--- config.mk ---
export PLATFORM = asap7
export DESIGN_NAME = request_unit
export DESIGN_NICKNAME = d
export VERILOG_FILES = /design/src/rtl/cpu_types_pkg.sv /design/src/rtl/request_perf.sv /design/src/rtl/request_unit.sv
export SDC_FILE = /design/constraint.sdc
export NUM_CORES = 1
export LEC_CHECK = 0
export ABC_AREA = 1
export BUFFER_PORTS_ARGS = -buffer_cell BUFx2_ASAP7_75t_R
export CORE_ASPECT_RATIO = 0.75
export CORE_MARGIN = 0.5
export CORE_UTILIZATION = 42
export CORNER = BC
export DETAILED_ROUTE_END_ITERATION = 8
export HOLD_SLACK_MARGIN = 3.0
export MAX_ROUTING_LAYER = M5
export PLACE_DENSITY = 0.76
export SLEW_MARGIN = 5
export SYNTH_ARGS = -nofsm -noshare
export SYNTH_HDL_FRONTEND = slang
export SYNTH_SLANG_ARGS = --single-unit
--- constraint.sdc ---
# times in ps, capacitances in fF
create_clock -name CLK -period 183 [get_ports CLK]
set_input_delay 0 -clock CLK [delete_from_list [all_inputs] [get_ports CLK]]
set_output_delay 0 -clock CLK [all_outputs]
set_load 0.5 [all_outputs]
--- src/rtl/cpu_types_pkg.sv ---
// cpu_types_pkg: shared word type, request-unit FSM states and watchdog saturation limit
package cpu_types_pkg;
  typedef logic [31:0] word_t;
  typedef enum logic [2:0] {IDLE, FETCH, DECODE, DATA, COMMIT, HALTED} reqstate_t;
  localparam logic [7:0] WD_SAT = 8'hff;
endpackage

--- src/rtl/request_perf.sv ---
// request_perf: 32-bit wrapping commit/stall counters (in CLK, nRST, commit, stall; out instr_cnt, stall_cnt)
module request_perf (
  input  logic        CLK,
  input  logic        nRST,
  input  logic        commit,
  input  logic        stall,
  output logic [31:0] instr_cnt,
  output logic [31:0] stall_cnt
);
  logic [31:0] instr_cnt_q, instr_cnt_d, stall_cnt_q, stall_cnt_d;
  always_ff @(posedge CLK or negedge nRST)
    if (!nRST) begin
      instr_cnt_q <= '0;
      stall_cnt_q <= '0;
    end else begin
      instr_cnt_q <= instr_cnt_d;
      stall_cnt_q <= stall_cnt_d;
    end
  always_comb begin
    instr_cnt_d = instr_cnt_q + {31'b0, commit};
    stall_cnt_d = stall_cnt_q + {31'b0, stall};
    instr_cnt = instr_cnt_q;
    stall_cnt = stall_cnt_q;
  end
endmodule

--- src/rtl/request_unit.sv ---
// request_unit: fetch/data request sequencer FSM with commit strobes, sticky halt and stall watchdog (bus in: ihit/iload/dhit/dload, cu in: cu_dREN/cu_dWEN/cu_halt; out: imemREN/dmemREN/dmemWEN/instr/dload_q/pc_en/wb_en/halt/stall_err/perf_*; perf counters only with `REQ_PERF_EN)
module request_unit
  import cpu_types_pkg::*;
#(
  parameter int STALL_MAX = 16
) (
  input  logic        CLK,
  input  logic        nRST,
  input  logic        ihit,
  input  word_t       iload,
  input  logic        dhit,
  input  word_t       dload,
  input  logic        cu_dREN,
  input  logic        cu_dWEN,
  input  logic        cu_halt,
  output logic        imemREN,
  output logic        dmemREN,
  output logic        dmemWEN,
  output word_t       instr,
  output word_t       dload_q,
  output logic        pc_en,
  output logic        wb_en,
  output logic        halt,
  output logic        stall_err,
  output logic [31:0] perf_instr_cnt,
  output logic [31:0] perf_stall_cnt
);
  localparam logic [7:0] STALL_LIM = 8'(STALL_MAX);
  reqstate_t  state_q, state_d;
  logic       rd_q, rd_d, wr_q, wr_d, stall_err_q, stall_err_d, stall;
  word_t      instr_q, instr_d, dload_d;
  logic [7:0] wd_q, wd_d;
  always_ff @(posedge CLK or negedge nRST)
    if (!nRST) begin
      state_q     <= IDLE;
      rd_q        <= 1'b0;
      wr_q        <= 1'b0;
      stall_err_q <= 1'b0;
      instr_q     <= '0;
      dload_q     <= '0;
      wd_q        <= '0;
    end else begin
      state_q     <= state_d;
      rd_q        <= rd_d;
      wr_q        <= wr_d;
      stall_err_q <= stall_err_d;
      instr_q     <= instr_d;
      dload_q     <= dload_d;
      wd_q        <= wd_d;
    end
  always_comb begin
    state_d = state_q;
    rd_d    = rd_q;
    wr_d    = wr_q;
    instr_d = instr_q;
    dload_d = dload_q;
    stall   = (state_q == FETCH && !ihit) || (state_q == DATA && !dhit);
    case (state_q)
      IDLE:   state_d = FETCH;
      FETCH:  if (ihit) begin
                instr_d = iload;
                state_d = DECODE;
              end
      DECODE: if (cu_halt) state_d = HALTED;
              else if (cu_dWEN) begin
                wr_d    = 1'b1;
                state_d = DATA;
              end else if (cu_dREN) begin
                rd_d    = 1'b1;
                state_d = DATA;
              end else state_d = COMMIT;
      DATA:   if (dhit) begin
                dload_d = dload;
                rd_d    = 1'b0;
                wr_d    = 1'b0;
                state_d = COMMIT;
              end
      COMMIT: state_d = FETCH;
      default: state_d = HALTED;
    endcase
    // a stall cycle never changes state and every other cycle does (or is HALTED), so clearing on !stall covers "clear on state change"
    wd_d        = stall ? wd_q + {7'b0, wd_q != WD_SAT} : '0;
    stall_err_d = stall_err_q || wd_d == STALL_LIM;
  end
  always_comb begin
    imemREN   = state_q == FETCH;
    dmemREN   = state_q == DATA && rd_q;
    dmemWEN   = state_q == DATA && wr_q;
    pc_en     = state_q == COMMIT;
    wb_en     = state_q == COMMIT;
    halt      = state_q == HALTED;
    instr     = instr_q;
    stall_err = stall_err_q;
  end
`ifdef REQ_PERF_EN
  request_perf u_perf (
    .CLK       (CLK),
    .nRST      (nRST),
    .commit    (pc_en),
    .stall     (stall),
    .instr_cnt (perf_instr_cnt),
    .stall_cnt (perf_stall_cnt)
  );
`else
  assign perf_instr_cnt = '0;
  assign perf_stall_cnt = '0;
`endif
endmodule

==> results of run 1 <==
[power groups by stage]
stage	Combinational, uW	Sequential, uW	Clock, uW
3_5_place_dp	1310	1200	0
3_3_place_gp	1290	1190	0
6_report	1630	1180	389
2_1_floorplan	885	1180	0
5_1_grt	1700	1200	412
4_1_cts	1470	1180	394
[layer usage]
| layer | vias up | track usage | share of wire |
|---|---|---|---|
| M7 | - | - | 0 |
| M6 | 0 | - | 0 |
| M5 | 0 | 0.0439 | 0.067 |
| M4 | 150 | 0.0450 | 0.10 |
| M3 | 431 | 0.209 | 0.52 |
| M2 | 2787 | 0.195 | 0.31 |
| M1 | 2086 | - | - |
[final timing paths]
| check | start | endpoint | slack [ps] | cells after the start |
|---|---|---|---|---|
| worst max register to register | state_q[2] | dload_q[3] | -2 | 7 |
| min in group asynchronous | nRST | dload_q[21] | 9 | 6 |
| worst min register to register | stall_err | stall_err | 38 | 1 |
| max in group asynchronous | nRST | instr[1] | 75 | 7 |
| worst max-delay path | state_q[2] | dload_q[3] | -2 | 7 |
| worst min-delay path | iload[2] | instr[2] | 7 | 6 |
[layout by cell type, fill, tap and decap left out, types with 8 or more instances in the layout]
cell / n
AND3x1: 37
AO21x1: 72
BUFx2: 384
BUFx3: 15
BUFx4: 9
DFFASRHQNx1: 78
INVx1: 87
NAND2x1: 8
NOR2x1: 44
TIEHIx1: 78
TIELOx1: 64
[stage by stage]
stage / instances / TNS (ps) / setup WS, ps / utilization / hold WS (ps)
6_report: 991 / -1.74 / -1.57 / 0.684 / 7.38
5_1_grt: 991 / -68.8 / -6.21 / 0.684 / 4.58
4_1_cts: 893 / 0 / 1.63 / 0.627 / -27.2
3_5_place_dp: 726 / 0 / 5.72 / 0.532 / 15.1
3_3_place_gp: 726 / 0 / 9.27 / 0.532 / 14.9
2_1_floorplan: 577 / -82.9 / -2.74 / - / -16.9
[critical path, stage by stage, from the launching register on]
cell         delay [ps]
DFFASRHQNx1          51
INVx1                14
NOR2x1               12
AND3x2               32
BUFx10               28
NOR2x1               10
AO21x1               16
BUFx2                13
[logic make-up (layout without fill, tap and decap cells)]
kind of cell / after synthesis / in the layout
simple gates: 99 / 99
compound gates: 87 / 87
other cells: 2 / 142
buf+inv: 171 / 511
flops: 78 / 78
[area by class of cell]
class                           count  area [sq um]  share of cell area
Tie cell                          142          6.21              0.0682
Tap cell                           74          2.16              0.0237
Inverter                           89          3.92              0.0430
Timing Repair Buffer              408          30.8               0.338
Sequential cell                    78          29.6               0.324
Multi-Input combinational cell    186          17.0               0.187
Clock buffer                       11          1.22              0.0134
Clock inverter                      3         0.248             0.00272
[sequential cells by signal (all words and copies together) (netlist names)]
signal	cells
dload_q	32
instr	32
wd_q	8
state_q	3
rd_q	1
stall_err	1
wr_q	1
[repair_timing]
item                       CTS  global route
pin swaps                    0             1
hold endpoints to repair   150            55
hold buffers               150            93
setup buffers                2             5
setup endpoints to repair    1            18
resized for setup            2             6
cloned                       1             0
==> metrics.txt, run 1 <==
outcome complete, but fails checks; failing checks negative setup slack; post-synthesis sequential area ratio 0.521; CTS tree built; gr usage total 0.131; maximum vdd drop 10.2 mV; antenna viol nets, final 0; Die Wd 14.4 microns; routed via count 5,454; top-area cell type share of the netlist area 0.521; simple-gate share of the synthesized area 0.159; FILL cells 616; CTS sink count 78; first-pass GRT wire length 2090 microns; Synth cell types 23; CP Data Required Time 228 ps; largest net degree at the start of global routing 60; DRC 0; worst setup path class reg2reg; Reg power frac 0.369; worst-skew pair later-pin latency 48 ps; Worst Clk Skew 3.52 ps; M4 Wirelength 151 microns; Max Root-Sink Buffers 2; Tcrit/Tclk final 1.01; crit path time final 185 ps; 1st-iter DRT viols 100; Total Power 3210 uW; Worst-path clk slew 19 ps; Fin. Hold Viols 0; M3 wire length 788 microns; count of final max-slew check failures 0; post-route worst setup slack -1.57 ps; largest family of logic cells by synthesized area buffers and inverters; number of synthesized register bits 78; Setup crit end kind register; GRT overflow 0; H-tree levels 3; main flop type after synthesis DFFASRHQNx1; normalized max-slew margin 0.386; Gate power share 0.510; dominant cell type by area after synthesis DFFASRHQNx1; DR pass1 iterations 3; Leak 0.0427 uW; Cell Area, Synth 56.7 sq um; # nets final 985; RSZ-0062 raised after global routing true; placed wire-length estimate 828 microns; I/O Buffers 141; Placer Congestion 0.600; clk root buf BUFx4; Final setup viols 2; Sw Ratio 0.341; Placed Area 70.8 sq um; Area contributors post-synth DFFASRHQNx1 52%, AO21x1 11%, BUFx2 10%, INVx1 6.8%, NOR2x1 6.8%; CTS Buf Count 9; ys async rst share 1.00; M2 wire length 462 microns; NetSw 1090 uW; XOR/XNOR Fraction of Synth Area 0; yosys warns 1; Clk network pwr share 0.121; fin area 91.1 sq um; internal power 2110 uW; post-synthesis compound-gate area fraction 0.141; Cells after Synth 437; Die Span Y 11.1 microns; Power per Cell Area 35,200 nW/um^2; crit start category register; vias in the first global route 5,004; share of layout cells above drive strength 1 0.475; Fmax 5420 MHz; crit path max fanout 26; Worst EP arrival 229 ps; Area Growth Syn to Fin 60.7%; count leader, synth INVx1; ant diodes 0; Worst-Margin Slew 197 ps; die area 159 sq um; DR vias/cell 5.50; WL final 1500 microns; max_cap viols 0; Syn Area/Cell 0.130 sq um; Initial Util 0.426; Min-Delay Path Class in2reg; post-synthesis adder-cell area fraction 0; Top Ports 206; routed len/inst 1.52 microns; most frequent cells after synthesis 88 x INVx1, 79 x BUFx2, 78 x DFFASRHQNx1; core footprint 133 sq um; Row Count 37
(Power assumes the default switching activity.)
==> run 2: changes to the inputs <==
Settings changed: ABC_AREA 1 to 0.
==> run 2 against run 1 <==
Effect of this change:
- the flow now finishes without violations
- first-iteration DRC count shrank 18%
- worst hold slack got worse by 0.46 ps
- global-route usage shrank 0.13 points
- register-to-register slack improved by 2 ps
- design area up 1.1%
- combinational power about the same
- die area down 0.38%
- via count decreased by 2.0%
- sequential cell count unchanged
- routed wire length fell by 0.53%
- clock skew increased by 0.30 ps
- fmax rose by 0.99%
- critical path type unchanged
- largest cell class unchanged
- largest power group unchanged
==> metrics.txt, run 2 <==
CTS tree built (unchanged); Area Growth Syn to Fin 63.2% (was 60.7%); normalized max-slew margin 0.753 (was 0.386); footprint of the multi-input gates 16.7 sq um (was 17.0 sq um); routed len/inst 1.50 microns (was 1.52 microns); Cell Area, Synth 56.5 sq um (was 56.7 sq um); vias in the first global route 4,660 (was 5,004); Leak 0.0449 uW (was 0.0427 uW); Worst-path clk slew 18 ps (was 19 ps); Tcrit/Tclk final 0.999 (was 1.01); routed via count 5,344 (was 5,454); Placer Congestion 0.630 (was 0.600); Power per Cell Area 36,400 nW/um^2 (was 35,200 nW/um^2); first-pass GRT wire length 2050 microns (was 2090 microns); most frequent cells after synthesis 78 x DFFASRHQNx1, 76 x INVx1, 71 x BUFx2 (was 88 x INVx1, 79 x BUFx2, 78 x DFFASRHQNx1); Max Root-Sink Buffers 2 (unchanged); dominant cell type by area after synthesis DFFASRHQNx1 (unchanged); Place WS 17.1 ps (was 5.72 ps); top-area cell type share of the netlist area 0.524 (was 0.521); ys async rst share 1.00 (unchanged); # nets final 990 (was 985); Top Ports 206 (unchanged); Final setup viols 0 (was 2); Worst Clk Skew 3.82 ps (was 3.52 ps); WL final 1500 microns (about the same); count of final max-slew check failures 0 (unchanged); Setup Buffers After CTS 0 (was 2); Syn Area/Cell 0.135 sq um (was 0.130 sq um); CTS Buf Count 9 (unchanged); gr usage total 0.129 (was 0.131); outcome finished clean (was complete, but fails checks); Die Wd 14.4 microns (about the same); crit start category register (unchanged); FILL cells 596 (was 616); count leader, synth DFFASRHQNx1 (was INVx1); Cells after Synth 419 (was 437); Synth cell types 25 (was 23); Worst-Margin Slew 79.1 ps (was 197 ps); number of synthesized register bits 78 (unchanged); I/O Buffers 141 (unchanged); most common cell after layout, fill and taps aside BUFx2 (unchanged); Fin. Hold Viols 0 (unchanged); Sequential Area 29.6 sq um (unchanged); placed wire-length estimate 837 microns (was 828 microns); main flop type after synthesis DFFASRHQNx1 (unchanged); crit path max-delay cell type DFFASRHQNx1 (unchanged); commonest non-fill, non-tap cells in the layout 414 x BUFx2, 78 x DFFASRHQNx1, 78 x TIEHIx1, 76 x INVx1, 64 x TIELOx1 (was 384 x BUFx2, 87 x INVx1, 78 x DFFASRHQNx1, 78 x TIEHIx1, 72 x AO21x1); worst r2r src state_q[0] (was state_q[2]); grt peak-use layer M3 (unchanged); DR vias/cell 5.35 (was 5.50); CP Data Required Time 217 ps (was 228 ps); max_cap viols 0 (unchanged); Row Count 37 (unchanged); Area contributors post-synth DFFASRHQNx1 52%, BUFx2 9.2%, OA21x2 6.5%, NOR2x1 6.0%, INVx1 5.9% (was DFFASRHQNx1 52%, AO21x1 11%, BUFx2 10%, INVx1 6.8%, NOR2x1 6.8%); CTS sink count 78 (unchanged); ant diodes 0 (unchanged); Fmax 5470 MHz (was 5420 MHz); antenna viol nets, final 0 (unchanged); max incr delay on CP 51 ps (about the same); Hold Crit Start dhit (was iload[2]); maximum vdd drop 9.07 mV (was 10.2 mV); crit path time final 183 ps (was 185 ps); crit path cell chain OR4x2 -> BUFx3 -> NAND2x1 -> OA21x2 -> BUFx2 (was INVx1 -> NOR2x1 -> AND3x2 -> BUFx10 -> NOR2x1 -> AO21x1 -> BUFx2); die area 159 sq um (about the same); crit path max fanout 14 (was 26); core footprint 133 sq um (unchanged); yosys warns 1 (unchanged); GRT M2 Usage 0.197 (was 0.195); Setup crit end kind register (unchanged); DR pass1 iterations 4 (was 3); Min-Delay Path Class in2reg (unchanged); WHS 6.92 ps (was 7.38 ps); Worst EP arrival 217 ps (was 229 ps); M4 usage 0.0435 (was 0.0450); Core Util, Final 0.691 (was 0.684); DRC 0 (unchanged); GR Util M3 0.202 (was 0.209); share of layout cells above drive strength 1 0.541 (was 0.475); clk root buf BUFx4 (unchanged); H-tree levels 3 (unchanged); worst-skew pair later-pin latency 49 ps (was 48 ps); largest net degree at the start of global routing 43 (was 60); post-route worst setup slack 0.238 ps (was -1.57 ps); 1st-iter DRT viols 82 (was 100); GRT overflow 0 (unchanged); Total Power 3350 uW (was 3210 uW); CP Launch Point state_q[0] (was state_q[2]); Die Span Y 11.0 microns (was 11.1 microns); Initial Util 0.424 (was 0.426); worst setup path class reg2reg (unchanged); post-synthesis sequential area ratio 0.524 (was 0.521); RSZ-0062 raised after global routing true (unchanged)
-- run 2: stage by stage --
stage / setup TNS, ps / std cells / area [sq um]
floorplan: 0 / 559 / 62.6
global placement: 0 / 709 / 70.2
detailed placement: 0 / 709 / 70.2
CTS: 0 / 873 / 83.0
global route: -4.00 / 998 / 92.1
finish: 0 / 998 / 92.1
-- run 2: critical path: cells and delay by family, from the launching register on --
family | cells | cell delay [ps]
AO/OA/AOI/OAI | 1 | 18
buffers and inverters | 2 | 42
flip-flops | 1 | 51
AND/OR/NAND/NOR | 2 | 55
-- run 2: layout make-up --
class	count	share of cell area
clock buffers	13	0.0188
inverters	78	0.0373
repair buffers	431	0.348
tie cells	142	0.0674
clock inverters	3	0.00285
well taps	74	0.0234
flip-flops and latches	78	0.321
multi-input cells	179	0.182
-- run 2: kinds of logic (layout without fill, tap and decap cells) --
logic type | after synthesis | count (layout) | synth area share
DFF | 78 | 78 | 0.524
buffers and inverters | 160 | 525 | 0.179
other | 2 | 142 | 0.00155
xor gates and xnor gates | 1 | 1 | 0.00284
and+or+nand+nor | 96 | 96 | 0.152
AOI/OAI and AO/OA | 82 | 82 | 0.141
-- run 2: per-layer routing --
metal	vias to the layer above	routed length (microns)	part of all wire
M3	386	811	0.54
M6	0	0	0
M2	2741	464	0.31
M5	0	97	0.065
M4	145	123	0.082
M7	-	0	0
M1	2072	-	-
-- run 2: timing repair --
| action | 4_1_cts | 5_1_grt |
|---|---|---|
| hold endpoints to repair | 147 | 69 |
| endpoints found under the setup margin | 0 | 2 |
| hold buffers | 148 | 125 |
| gates resized for setup | 0 | 1 |
-- run 2: power by group --
group / internal [uW] / total [uW] / switching [uW] / leakage [uW]
clock network: 250 / 480 / 230 / 0.00164
registers: 1020 / 1250 / 222 / 0.00912
logic: 979 / 1620 / 646 / 0.0341
total: 2250 / 3350 / 1100 / 0.0449
-- run 2: final timing paths --
check | endpoint | slack [ps] | depth (start not counted)
min in group asynchronous | dload_q[16] | 10 | 6
setup reg to reg | dload_q[25] | 0.2 | 5
hold reg to reg | stall_err | 47 | 2
setup / recovery | dload_q[25] | 0.2 | 5
hold / removal | state_q[2] | 7 | 6
max in group asynchronous | dload_q[1] | 111 | 7
